### config.mk
export PLATFORM = ihp-sg13g2
export DESIGN_NAME = lcd_scan_sink
export DESIGN_NICKNAME = d
export VERILOG_FILES = /design/src/rtl/lcd_pkg.sv /design/src/rtl/lcd_frame_buf.sv /design/src/rtl/lcd_scan_sink.sv
export SDC_FILE = /design/constraint.sdc
export NUM_CORES = 1
export LEC_CHECK = 0
export BUFFER_PORTS_ARGS = -buffer_cell sg13g2_buf_2
export CORE_MARGIN = 20
export CORE_UTILIZATION = 49
export DETAILED_ROUTE_END_ITERATION = 7
export MAX_ROUTING_LAYER = Metal4
export PLACE_DENSITY = 0.68
export RECOVER_POWER = 25
export REMOVE_ABC_BUFFERS = 1
export SYNTH_ARGS = -nofsm -noshare
export SYNTH_HDL_FRONTEND = slang
export SYNTH_SLANG_ARGS = --single-unit
export TNS_END_PERCENT = 5
### constraint.sdc
create_clock -name clk -period 1.85 [get_ports clk]
set_input_delay 0.185 -clock clk [delete_from_list [all_inputs] [get_ports clk]]
set_output_delay 0.185 -clock clk [all_outputs]
set_load 0.005 [all_outputs]
### src/rtl/lcd_pkg.sv
// lcd_pkg: shared scan-state type, window constants and pixel index helpers for lcd_scan_sink
package lcd_pkg;

  typedef enum logic [1:0] {IDLE, WRITE, GAP, DONE} scan_state_t;

  localparam int WIN  = 4;
  localparam int NPIX = 16;
  localparam logic [3:0] LAST_IDX = 4'(NPIX - 1);

  function automatic logic [1:0] idx_row(input logic [3:0] idx);
    return 2'(idx / 4'(WIN));
  endfunction

  function automatic logic [1:0] idx_col(input logic [3:0] idx);
    return 2'(idx % 4'(WIN));
  endfunction

endpackage

### src/rtl/lcd_frame_buf.sv
// lcd_frame_buf: two banks of 16 pixels, one write port and one async read port
module lcd_frame_buf
  import lcd_pkg::*;
#(
  parameter int PIX_W = 8
) (
  input  logic             clk,
  input  logic             we,
  input  logic             wbank,
  input  logic [3:0]       waddr,
  input  logic [PIX_W-1:0] wdata,
  input  logic             rbank,
  input  logic [3:0]       raddr,
  output logic [PIX_W-1:0] rdata
);

  logic [PIX_W-1:0] mem_q [2][NPIX];

  // write the captured pixel into the capture bank; contents need no reset
  always_ff @(posedge clk) begin
    if (we) mem_q[wbank][waddr] <= wdata;
  end

  assign rdata = mem_q[rbank][raddr];

endmodule

### src/rtl/lcd_scan_sink.sv
// lcd_scan_sink: double-buffered 4x4 window capture and paced raster replay to the panel (LCD_SCAN_SINK_DROP_CNT_EN enables drop_cnt)
module lcd_scan_sink
  import lcd_pkg::*;
#(
  parameter int PIX_W  = 8,
  parameter int WR_GAP = 2,
  parameter int DCNT_W = 8
) (
  input  logic              clk,
  input  logic              reset_n,
  input  logic [PIX_W-1:0]  pix_in,
  input  logic              pix_valid,
  output logic [PIX_W-1:0]  px_data,
  output logic [1:0]        px_row,
  output logic [1:0]        px_col,
  output logic              px_we,
  output logic              scan_busy,
  output logic              frame_done,
  output logic [DCNT_W-1:0] drop_cnt
);

  localparam logic [3:0] GAP_LAST = 4'(WR_GAP > 0 ? WR_GAP - 1 : 0);

  scan_state_t state_q, state_d;
  logic [3:0] cap_cnt_q, cap_cnt_d, idx_q, idx_d, gap_q, gap_d;
  logic pending_q, pending_d, bank_q, bank_d, drop_q, drop_d;
  logic swap, pend_eff, discard, beat_last, wr_en, show;
  logic [PIX_W-1:0] rd_data;

  // admission is latched on beat 0; a swap in the same edge frees the capture bank for beat 0
  always_comb begin
    swap      = pending_q && state_q == IDLE;
    pend_eff  = pending_q && !swap;
    discard   = cap_cnt_q == 4'd0 ? pend_eff : drop_q;
    beat_last = pix_valid && cap_cnt_q == LAST_IDX;
    wr_en     = pix_valid && !discard;
    cap_cnt_d = pix_valid ? cap_cnt_q + 4'd1 : cap_cnt_q;
    drop_d    = pix_valid ? discard : drop_q;
    pending_d = pend_eff || (beat_last && !discard);
    bank_d    = swap ? ~bank_q : bank_q;
  end

  // state register for capture control and scan FSM
  always_ff @(posedge clk or negedge reset_n) begin
    if (!reset_n) begin
      state_q   <= IDLE;
      idx_q     <= '0;
      gap_q     <= '0;
      cap_cnt_q <= '0;
      pending_q <= 1'b0;
      bank_q    <= 1'b0;
      drop_q    <= 1'b0;
    end else begin
      state_q   <= state_d;
      idx_q     <= idx_d;
      gap_q     <= gap_d;
      cap_cnt_q <= cap_cnt_d;
      pending_q <= pending_d;
      bank_q    <= bank_d;
      drop_q    <= drop_d;
    end
  end

  // scan sequencing: one write per pixel followed by WR_GAP recovery cycles
  always_comb begin
    state_d = state_q;
    idx_d   = idx_q;
    gap_d   = gap_q;
    case (state_q)
      IDLE: if (swap) begin
        state_d = WRITE;
        idx_d   = '0;
        gap_d   = '0;
      end
      WRITE: if (WR_GAP > 0) begin
        state_d = GAP;
        gap_d   = '0;
      end else if (idx_q == LAST_IDX) state_d = DONE;
      else idx_d = idx_q + 4'd1;
      GAP: if (gap_q != GAP_LAST) gap_d = gap_q + 4'd1;
      else if (idx_q == LAST_IDX) state_d = DONE;
      else begin
        state_d = WRITE;
        idx_d   = idx_q + 4'd1;
      end
      DONE: begin
        state_d = IDLE;
        idx_d   = '0;
      end
      default: state_d = IDLE;
    endcase
  end

  // panel outputs: address/data held through the gap, zero when not scanning
  always_comb begin
    show       = state_q == WRITE || state_q == GAP;
    px_we      = state_q == WRITE;
    px_data    = show ? rd_data : '0;
    px_row     = show ? idx_row(idx_q) : 2'd0;
    px_col     = show ? idx_col(idx_q) : 2'd0;
    scan_busy  = state_q != IDLE;
    frame_done = state_q == DONE;
  end

  lcd_frame_buf #(.PIX_W(PIX_W)) u_buf (
    .clk   (clk),
    .we    (wr_en),
    .wbank (~bank_d),
    .waddr (cap_cnt_q),
    .wdata (pix_in),
    .rbank (bank_q),
    .raddr (idx_q),
    .rdata (rd_data)
  );

`ifdef LCD_SCAN_SINK_DROP_CNT_EN
  logic [DCNT_W-1:0] drop_cnt_q, drop_cnt_d;

  // count discarded frames on their last beat, saturating
  always_comb begin
    drop_cnt_d = beat_last && discard && drop_cnt_q != '1 ? drop_cnt_q + DCNT_W'(1) : drop_cnt_q;
  end

  // drop counter register
  always_ff @(posedge clk or negedge reset_n) begin
    if (!reset_n) drop_cnt_q <= '0;
    else drop_cnt_q <= drop_cnt_d;
  end

  assign drop_cnt = drop_cnt_q;
`else
  assign drop_cnt = '0;
`endif

endmodule
Word-level counts from Yosys, hierarchy flattened. Memories as Yosys holds them, arrays and structs flattened. Cells that the tools add are included.

Register bits after elaboration: 17. RAM bits: 256. Output and inout port bits: 23. Word-level logic and storage cells: 68. Memories kept: 1.

Memories: u_buf.mem_q (words 2, width 128, rd ports 1, clocked after Yosys merged registers in 0, wr ports 1, RTL line lcd_frame_buf.sv:17) `logic [PIX_W-1:0] mem_q [2][NPIX];`.

Add/subtract/negate cells: 3. Order comparisons: 3. Eq/ne operators: 10. Muxes and demuxes: 22. Bitwise operators: 4. Reductions and logical operators: 18.

Operator list (count): $mux 128 (1); $bmux 8 s4 (1); $demux 8 s4 (1); $mux 8 (4); $pmux 4 s3 (2); $mux 4 (4); $add 4x1->4 const B (3); $ge 5x5->1 const B (2); $mux 2 (5); $not 4->5 (2); $eq 4x4->1 const B (2); $ne 2x2->1 const B (4); $pmux 2 s4 (1); $logic_and 1x1->1 (6); $reduce_bool 3->1 (2); $lt 5x1->1 const B (1); $eq 2x2->1 const B (2); $logic_not 4->1 (1); $ne 4x1->1 const B (1); $reduce_and 4->1 (1); $mux 1 (3); $reduce_and 3->1 (1); $eq 2x1->1 const B (1); $logic_not 1->1 (2); 5 further kinds (7).

Depth between registers and ports, before layout. Gate-level depths: netlist (run 1).

Word-level depth: 9. Depth in mapped cells: 9. Gate-level depth less buffers: 6.

Modules after synthesis. A second synthesis (run 1) with hierarchy kept.

Cells, all modules: 920. Area, all modules: 24354.4 µm².

By module, submodules not included: lcd_frame_buf (times used 1, cells an instance 810, area an instance 22581.8 µm²); lcd_scan_sink (times used 1, cells an instance 110, area an instance 1772.6 µm²).

Worst setup path before layout (run 1). Ideal clock, no wire load.

Path type: register -> output. Start: reg bank_q. End: out px_data[0]. Data arrival time: 1.174 ns. Data required time: 1.665 ns. Slack: 0.491 ns. Cell stages (with the launch flop): 7. Path buffers: 3. Path through: dfrbpq_1 > buf_2 > buf_2 > buf_1 > mux4_1 > a22oi_1 > nand4_1.

Cells in the longest elaborated chain, start to end: 5.

RTL lines: start, declared (RTL line lcd_scan_sink.sv:26) `logic pending_q, pending_d, bank_q, bank_d, drop_q, drop_d;`; start signal, assigned (RTL line lcd_scan_sink.sv:59) `bank_q <= bank_d;`; $mem_v2 2x128; $bmux 8 s4 (RTL line lcd_frame_buf.sv:24) `assign rdata = mem_q[rbank][raddr];`; $mux 8 (implied by the code) (2 in a row) (RTL line lcd_frame_buf.sv:24); $mux 8 (RTL line lcd_scan_sink.sv:98) `px_data = show ? rd_data : '0;`; end, declared (RTL line lcd_scan_sink.sv:13) `output logic [PIX_W-1:0] px_data,`.

Every way passes these cells. The select of a mux whose other input is x is not followed.

Worst setup path after layout (run 1).
Start: reg state_q[1]. End: out px_data[6].

Cells in the longest elaborated chain, start to end: 3. Elaborated cells on any way between the ends: 4.

RTL lines: start, declared (RTL line lcd_scan_sink.sv:24) `scan_state_t state_q, state_d;`; start signal, assigned (RTL line lcd_scan_sink.sv:54) `state_q <= state_d;`; $eq 2x1->1 or $eq 2x2->1 (tied branches) (RTL line lcd_scan_sink.sv:96) `show = state_q == WRITE || state_q == GAP;`; $logic_or 1x1->1 (*) (RTL line lcd_scan_sink.sv:96); $mux 8 (*) (RTL line lcd_scan_sink.sv:98).

Every way passes the cells marked *; elsewhere a longest branch is shown, timed or not.

==> flow_summary.toml, run 1 <==
[sta]
fmax_ghz = 0.548
rsz0062_at_grt = "yes"
clock-skew-final_ns = 0.00650
final.min_clock_period_ns = 1.82
drv_fanout = 0
post-route-period-util = 0.986
hold_viol = 0
slew_headroom = 0.735
slew_violations = 0
setup_ws_ns = 0.0257
finalSetupViolations = 0
tightest_slew_ns = 0.665

[yosys]
synth-main-ff-cell = "dfrbpq_1"
yosys.area_share.simple = 0.0470
synth_cell_type_count = 36
synth_compound_area_frac = 0.0209
ys_seq_area_frac = 0.570
synth_warnings = 1
syn_area_per_cell_um2 = 26.5
netlist_area_um2 = 23500
synthCells = 887
synth_comb_area_leader = "multiplexers"
synth_xor_area_frac = 0.00557
synth-seq-cells = 273
synth_mux_area_frac = 0.307

[clocking]
clkSinkCount = 273
cts_tree = "done"
htreeDepth = 3
cts_buffer_depth = 3
clk_latency_ns = 0.30
root_buffer = "buf_8"
clk_pin_slew_ns = 0.03
cts_buffers = 44

[global_routing]
grt_max_degree = 9
grt.total_usage = 0.115
grt-ovfl-total = 0
grt_pass1_vias = 8413
grt_first_pass_wirelength_um = 62500
grt_antenna_before_repair = 0

[drt]
vias_per_cell = 6.03
drt-wirelength-per-cell_um = 33.2
vias = 7574
ant_nets = 0
drc_errors = 0
wl_um = 41700
drtIter0Drc = 358
firstDrtPassIters = 4

[critical_path]
critPathArrivalTime_ns = 1.64
worstSetupPathType = "reg2out"
slowest_stage = "dfrbpq_2"
start_kind = "flop"
max_stage_delay_ns = 0.21
end_kind = "primary output"
cp_num_buf_inv = 5
crit_top_cell = "buf_2"
crit_path_max_fanout = 8
cp.required_ns = 1.66
crit_chain = "xnor2_1 > buf_2 > buf_1 > nor4_2 > buf_8 > a22oi_1 > buf_2 > nand4_1 > buf_2"
path_delay_family = "buffers and inverters"

[power]
power-per-cell-area_nw_per_um2 = 608
peakVddDrop_uv = 7300
p_leak_nw = 1390

[finish]
area_growth_pct = 19.6
drive_gt1_frac = 0.124
final-instance-count-excl-fill = 1257
utilization = 0.596
n_antenna_cell = 0
fillerInstances = 2236
nets = 1263

[placement]
dpl.cell_count = 1187
place.gp.congestion = 0.578
place_hpwl_um = 30100
portBuffers = 25
preCtsSetupSlack_ns = 0.0332

[run]
maxCapViolCount = 0

[worst_hold_path]
hold_class = "in2reg"

[run_status]
status = "completed"

[floorplan]
std_cell_rows = 57
io_pins = 34
die-height_um = 259
core_area_um2 = 47100
die_x_um = 259
initial_utilization = 0.499
dieArea_um2 = 67000
num_tap_cells = 0
metal layers:
layer / vias to the layer above / routed length (µm) / track usage
Metal4: 0 / 964 / 0.00156
Metal3: 98 / 18800 / 0.140
Metal2: 3479 / 21900 / 0.196
Metal1: 3997 / - / -
Metal5: - / 0 / -
power breakdown:
part,total (mW),switching (mW),internal (mW)
clock network,5.33,1.77,3.56
registers,10.4,0.501,9.89
logic,1.35,0.518,0.831
stage by stage:
stage | total power, mW | hold WS (ns) | setup TNS [ns] | instance area, µm²
after floorplan | 11.3 | 0.258 | -342.40 | 24300
after global placement | 11.7 | 0.286 | 0 | 25600
after detailed placement | 11.8 | 0.280 | 0 | 25600
after CTS | 17.1 | 0.0510 | 0 | 28000
after global routing | 17.6 | 0.0476 | -0.130 | 28100
final | 17.1 | 0.0719 | 0 | 28100
cells by family (layout without fill, tap and decap cells):
family	count (synthesis)	in the layout
buf+inv	119	227
other cells	2	264
mux	329	329
flops	273	273
xor+xnor	9	9
simple gates	108	108
compound gates	47	47
cells in the mapped netlist, types with 5 or more instances:
library cell,instances,area (µm²)
nand2b_1,6,54.4
buf_4,18,261
buf_8,8,189
nor4_2,5,109
a22oi_1,29,315
nand4_1,14,152
nor3_2,5,81.6
o21ai_1,10,90.7
nor3_1,17,154
a21oi_1,5,45.4
nand2_1,11,79.8
mux2_1,267,4840
inv_1,8,43.5
nand3_1,14,127
buf_2,20,181
dfrbpq_1,273,13400
mux4_1,62,2360
nor2b_1,6,54.4
nor2_1,14,102
xnor2_1,6,87.1
buf_1,64,464
registers in the layout, indices dropped and copies added, names as in the netlist:
register / count
bank_q: 1
cap_cnt_q: 4
drop_q: 1
gap_q: 4
idx_q: 4
pending_q: 1
state_q: 2
u_buf.mem_q: 256
cells in the final DEF (no fill, tap or decap), types with 14 or more instances in the layout:
| master | synthesis | routed |
|---|---|---|
| buf_8 | 8 | 25 |
| buf_1 | 64 | 85 |
| nand3_1 | 14 | 14 |
| buf_2 | 20 | 54 |
| mux4_1 | 62 | 62 |
| tiehi | 1 | 256 |
| nor3_1 | 17 | 17 |
| dfrbpq_1 | 273 | 267 |
| a22oi_1 | 29 | 29 |
| mux2_1 | 267 | 267 |
| nand4_1 | 14 | 14 |
| buf_16 | 0 | 42 |
area by class of cell:
class	instances	area (µm²)	share of cell area
Sequential cell	273	13400	0.477
Multi-Input combinational cell	493	8940	0.319
Timing Repair Buffer	167	1690	0.0602
Tie cell	264	1920	0.0683
Clock buffer	50	2070	0.0738
Clock inverter	1	5.44	0.000194
Inverter	9	56.2	0.00200
worst register-to-register path, stage by stage (launching register included):
cell and delay [ns]:
dfrbpq_2 0.21, nor2_2 0.11, nand2_2 0.10, xor2_1 0.24
inv_4 0.08, buf_1 0.17, nor3_1 0.13, buf_1 0.29
mux2_1 0.23
worst paths after layout:
path / startpoint / end / slack (ns) / depth (start not counted)
setup / recovery: state_q[1]$_DFFE_PN0P_ / px_data[6] / 0.03 / 9
setup reg to reg: state_q[1]$_DFFE_PN0P_ / u_buf.mem_q[1][72]$_DFFE_PP_ / 0.18 / 8
hold / removal: pix_valid / cap_cnt_q[0]$_DFFE_PN0P_ / 0.07 / 2
hold reg to reg: drop_q$_DFFE_PN0P_ / drop_q$_DFFE_PN0P_ / 0.29 / 2
min in group asynchronous: reset_n / gap_q[1]$_DFFE_PN0P_ / 0.19 / 1
max in group asynchronous: reset_n / pending_q$_DFF_PN0_ / 1.34 / 2
timing repair:
| item | 4_1_cts | 5_1_grt |
|---|---|---|
| setup buffers | 16 | 4 |
| pin swaps | 14 | 14 |
| hold buffers | 0 | 0 |
| setup endpoints to repair | 8 | 8 |
| gates resized for setup | 19 | 17 |
Power figures use the tool's default switching activity.
==> run 2: changes to the inputs <==
REMOVE_ABC_BUFFERS = not set   (was 1)
==> flow_summary.toml, run 2 (synthesis results as in run 1) <==
[run]
maxCapViolCount = 0

[floorplan]
std_cell_rows = 57
dieArea_um2 = 67000
die_x_um = 259
initial_utilization = 0.499
num_tap_cells = 0
io_pins = 34
core_area_um2 = 47100
die-height_um = 259

[sta]
setup_ws_ns = 0.0714
drv_fanout = 0
slew_violations = 0
hold_viol = 0
rsz0062_at_grt = "yes"
fmax_ghz = 0.562
post-route-period-util = 0.961
finalSetupViolations = 0
slew_headroom = 0.738
tightest_slew_ns = 0.658
clock-skew-final_ns = 0.00838
final.min_clock_period_ns = 1.78

[drt]
drtIter0Drc = 359
metal3_length_um = 19700
drt-wirelength-per-cell_um = 33.3
vias_per_cell = 6.09
vias = 7565
firstDrtPassIters = 4
drc_errors = 0
metal2Wirelength_um = 21100
metal4WireLength_um = 551
ant_nets = 0
wl_um = 41400

[clocking]
cts_tree = "done"
clk_latency_ns = 0.31
htreeDepth = 3
root_buffer = "buf_8"
cts_buffers = 44
clkSinkCount = 273
clk_pin_slew_ns = 0.03
cts_buffer_depth = 3

[critical_path]
path_delay_family = "buffers and inverters"
slowest_stage = "mux4_1"
crit_chain = "buf_4 > mux4_1 > a22oi_1 > nand4_1 > buf_2"
worstSetupPathType = "reg2out"
crit_path_max_fanout = 7
critPathArrivalTime_ns = 1.59
critPathLaunch = "bank_q$_DFF_PN0_"
timing.rr.start = "state_q[0]$_DFFE_PN0P_"
max_stage_delay_ns = 0.31
start_kind = "flop"
cp.required_ns = 1.66
end_kind = "primary output"
cp_num_buf_inv = 2

[global_routing]
grt_antenna_before_repair = 0
grt-ovfl-total = 0
grt_pass1_vias = 8380
grt_max_degree = 9
grt_first_pass_wirelength_um = 62400
grt.total_usage = 0.114

[finish]
fillerInstances = 2232
layout_common_cells = "dfrbpq_1 (270), mux2_1 (267), tiehi (256), buf_1 (80), mux4_1 (62)"
final-instance-count-excl-fill = 1243
n_antenna_cell = 0
nets = 1249
largest_reg_flops = 256
ff_latch_area_um2 = 13400
drive_gt1_frac = 0.115
largest_register = "u_buf.mem_q"
final_common_cell = "dfrbpq_1"
multi_input_area_um2 = 8930
area_growth_pct = 18.9

[worst_hold_path]
hold_start = "pix_valid"
hold_class = "in2reg"

[placement]
place.gp.congestion = 0.585
portBuffers = 25
preCtsSetupSlack_ns = 0.0966
place_hpwl_um = 29500
dpl.cell_count = 1178

[power]
p_leak_nw = 1400
power-per-cell-area_nw_per_um2 = 613
peakVddDrop_uv = 5690

[run_status]
status = "completed"
## run 2: per-layer routing
| layer | share of wire | track usage | up-vias |
|---|---|---|---|
| Metal5 | 0 | - | - |
| Metal4 | 0.013 | 0 | 0 |
| Metal3 | 0.48 | 0.142 | 77 |
| Metal2 | 0.51 | 0.191 | 3518 |
| Metal1 | - | - | 3970 |
## run 2: what timing repair did
action / 4_1_cts / 5_1_grt
resized for setup: 24 / 18
hold buffers: 0 / 0
pin swaps: 8 / 18
setup buffers: 9 / 8
endpoints found under the setup margin: 8 / 8
## run 2: path summary, 6_finish.rpt
path,slack [ns],cells after the start,end
setup / recovery,0.07,5,px_data[3]
hold / removal,0.10,2,cap_cnt_q[0]$_DFFE_PN0P_
setup reg to reg,0.14,9,u_buf.mem_q[0][77]$_DFFE_PP_
hold reg to reg,0.29,2,drop_q$_DFFE_PN0P_
max in group asynchronous,1.30,2,cap_cnt_q[2]$_DFFE_PN0P_
min in group asynchronous,0.20,1,gap_q[2]$_DFFE_PN0P_
## run 2: cell type report
type | count | share of cell area
clock inverters | 1 | 0.000195
tie cells | 264 | 0.0687
clock buffers | 50 | 0.0742
repair buffers | 153 | 0.0555
multi-input cells | 493 | 0.320
flip-flops and latches | 273 | 0.479
inverters | 9 | 0.00195
## run 2: report_power, final
| group | switching (mW) | internal [mW] |
|---|---|---|
| clock network | 1.80 | 3.57 |
| logic | 0.538 | 0.833 |
| registers | 0.493 | 9.89 |
## run 2: metrics by stage
step	cell area, µm²	total power, mW	util	hold WS, ns	setup TNS, ns
3_5_place_dp	25500	11.8	0.541	0.279	0
6_report	27900	17.1	0.593	0.105	0
5_1_grt	27900	17.6	0.593	0.0713	-0.215
4_1_cts	27700	17.1	0.589	0.0782	0
3_3_place_gp	25500	11.7	0.541	0.278	0
2_1_floorplan	25400	11.4	-	0.263	0
==> run 3: changes to the inputs <==
CELL_PAD_IN_SITES_DETAIL_PLACEMENT = 1   (was not set)
CELL_PAD_IN_SITES_GLOBAL_PLACEMENT = 1   (was not set)
PLACE_DENSITY = not set   (was 0.68)
PLACE_DENSITY_LB_ADDON = 0.1   (was not set)
SYNTH_HIERARCHICAL = 1   (was not set)
==> flow_summary.toml, run 3 <==
[critical_path]
r2r_end = "u_buf/mem_q[0][75]$_DFFE_PP_"
cp.required_ns = 1.66
worst_r2r_path_depth = 9
crit_path_max_fanout = 8
start_kind = "flop"
critPathArrivalTime_ns = 1.64
timing.rr.start = "state_q[1]$_DFFE_PN0P_"
end_kind = "primary output"
reg2reg_slack_ns = 0.09
critPathLaunch = "idx_q[1]$_DFFE_PN0P_"
worstSetupPathType = "reg2out"

[drt]
wl_um = 43700
vias_per_cell = 5.96
drc_errors = 0
drt-wirelength-per-cell_um = 34.2
vias = 7605
firstDrtPassIters = 4
drtIter0Drc = 239
ant_nets = 0

[sta]
rsz0062_at_grt = "yes"
hold_viol = 0
slew_headroom = 0.863
final.min_clock_period_ns = 1.83
tightest_slew_ns = 0.343
fmax_ghz = 0.547
drv_fanout = 0
clock-skew-final_ns = 0.00875
slew_violations = 0
post-route-period-util = 0.989
finalSetupViolations = 0

[yosys]
synth_warnings = 4
netlist_area_um2 = 24400
synthCells = 920
synth_top_area_cell = "dfrbpq_1"
synth_cell_type_count = 39
syn_area_per_cell_um2 = 26.5
synth.area.top_cells = "dfrbpq_1 (55%), mux2_1 (20%), mux4_1 (9.2%), buf_8 (2.4%), buf_16 (1.7%)"
synth-seq-cells = 273
synthTopCellsByCount = "mux2_1 (274), dfrbpq_1 (273), mux4_1 (59)"
synth-main-ff-cell = "dfrbpq_1"
ys_seq_area_frac = 0.549
yosysMostFrequentCell = "mux2_1"
yosysTopAreaCellShare = 0.549

[worst_hold_path]
hold_start = "pix_valid"
min_path_cells = 2
hold_class = "in2reg"
hold_end = "cap_cnt_q[0]$_DFFE_PN0P_"

[clocking]
cts_buffer_depth = 3
clkSinkCount = 273
cts_tree = "done"
clk_latency_ns = 0.31
cts_hold_buf = 0
cts_buffers = 44
clk_pin_slew_ns = 0.02
root_buffer = "buf_8"
htreeDepth = 3

[power]
p_leak_nw = 1400
power-per-cell-area_nw_per_um2 = 843
power_mw = 23.7
peakVddDrop_uv = 7700

[finish]
n_antenna_cell = 0
drive_gt1_frac = 0.120
layout_common_cells = "mux2_1 (274), dfrbpq_1 (272), tiehi (256), buf_1 (74), mux4_1 (59)"
largest_reg_flops = 256
final-instance-count-excl-fill = 1277
nets = 1283
largest_register = "u_buf/mem_q"
final_common_cell = "mux2_1"
area_growth_pct = 15.2

[floorplan]
initial_utilization = 0.499
io_pins = 34
core_area_um2 = 48800
std_cell_rows = 58
num_tap_cells = 0
die_x_um = 263
die-height_um = 263
dieArea_um2 = 69100

[placement]
dpl.cell_count = 1223
place_hpwl_um = 32500
place.gp.congestion = 0.585
portBuffers = 25

[global_routing]
grt_max_degree = 9
grt.total_usage = 0.117
grt_first_pass_wirelength_um = 66300
grt_pass1_vias = 8754
grt_antenna_before_repair = 0
grt-ovfl-total = 0

[run]
maxCapViolCount = 0

[run_status]
status = "completed"
run 3: cell types whose count changed after synthesis, moves of 7 or more:
cell / previous run / this run
a22oi_1: 29 / 7
and2_1: 3 / 15
buf_1: 64 / 41
buf_16: 0 / 9
buf_2: 20 / 8
buf_8: 8 / 25
mux2_1: 267 / 274
nand2b_1: 6 / 17
nand4_1: 14 / 3
nor2_1: 14 / 31
nor2_2: 1 / 9
nor3_1: 17 / 4
run 3: worst max path at each step:
stage,endpoint,slack (ns),cells after the start
after floorplan,u_buf/mem_q[1][72]$_DFFE_PP_,0.35,8
after global placement,u_buf/mem_q[0][107]$_DFFE_PP_,-0.002,8
after detailed placement,u_buf/mem_q[0][108]$_DFFE_PP_,-0.03,8
after CTS,px_data[4],-0.001,8
after global routing,px_data[2],-0.07,9
final,px_data[0],0.02,8
run 3: power breakdown:
part | switching (mW) | internal [mW]
Combinational | 2.36 | 3.51
Sequential | 0.904 | 11.5
Clock | 1.78 | 3.56
Total | 5.04 | 18.6
run 3: layer usage:
metal   up-vias  global-route usage  wire length [µm]
Metal5        -                   -                 0
Metal4        0                   0               323
Metal1     4032                   -                 -
Metal2     3544               0.208             23800
Metal3       29               0.136             19600
run 3: logic make-up after synthesis:
| group | count (synthesis) | share of synthesized area |
|---|---|---|
| mux | 333 | 0.296 |
| flops | 273 | 0.549 |
| compound gates | 37 | 0.0161 |
| buf+inv | 108 | 0.0688 |
| xor+xnor | 7 | 0.00417 |
| simple gates | 160 | 0.0647 |
| other cells | 2 | 0.000596 |
run 3: cell type report:
type	instances	area, µm²
Tie cell	264	1920
Clock inverter	1	5.44
Sequential cell	273	13400
Multi-Input combinational cell	537	9280
Clock buffer	50	2070
Timing Repair Buffer	146	1380
Fill cell	2716	20800
Inverter	6	32.7
run 3: what timing repair did:
action                                  in CTS  in global routing
setup buffers                                0                  3
gates resized for setup                     17                  9
endpoints found under the hold margin        0                  0
endpoints found under the setup margin      41                147
pin swaps                                    1                  1
run 3: stage by stage:
step / instance area (µm²) / utilization / worst slack, ns / hold WS, ns / TNS (ns)
after floorplan: 26300 / - / 0.355 / 0.258 / 0
after global placement: 25900 / 0.530 / -0.00184 / 0.282 / -0.00571
after detailed placement: 25900 / 0.530 / -0.0294 / 0.298 / -0.249
after CTS: 28000 / 0.574 / -0.00126 / 0.0476 / -0.00188
after global routing: 28100 / 0.575 / -0.0692 / 0.0444 / -1.33
final: 28100 / 0.575 / 0.0209 / 0.0650 / 0
run 3: critical path, cell delays in order (launching register included):
cell and delay, ns:
dfrbpq_1 0.18, buf_8 0.10, buf_4 0.17, mux4_1 0.28, mux2_1 0.13, nor3_1 0.20
nor4_2 0.07, and2_1 0.11, buf_2 0.09
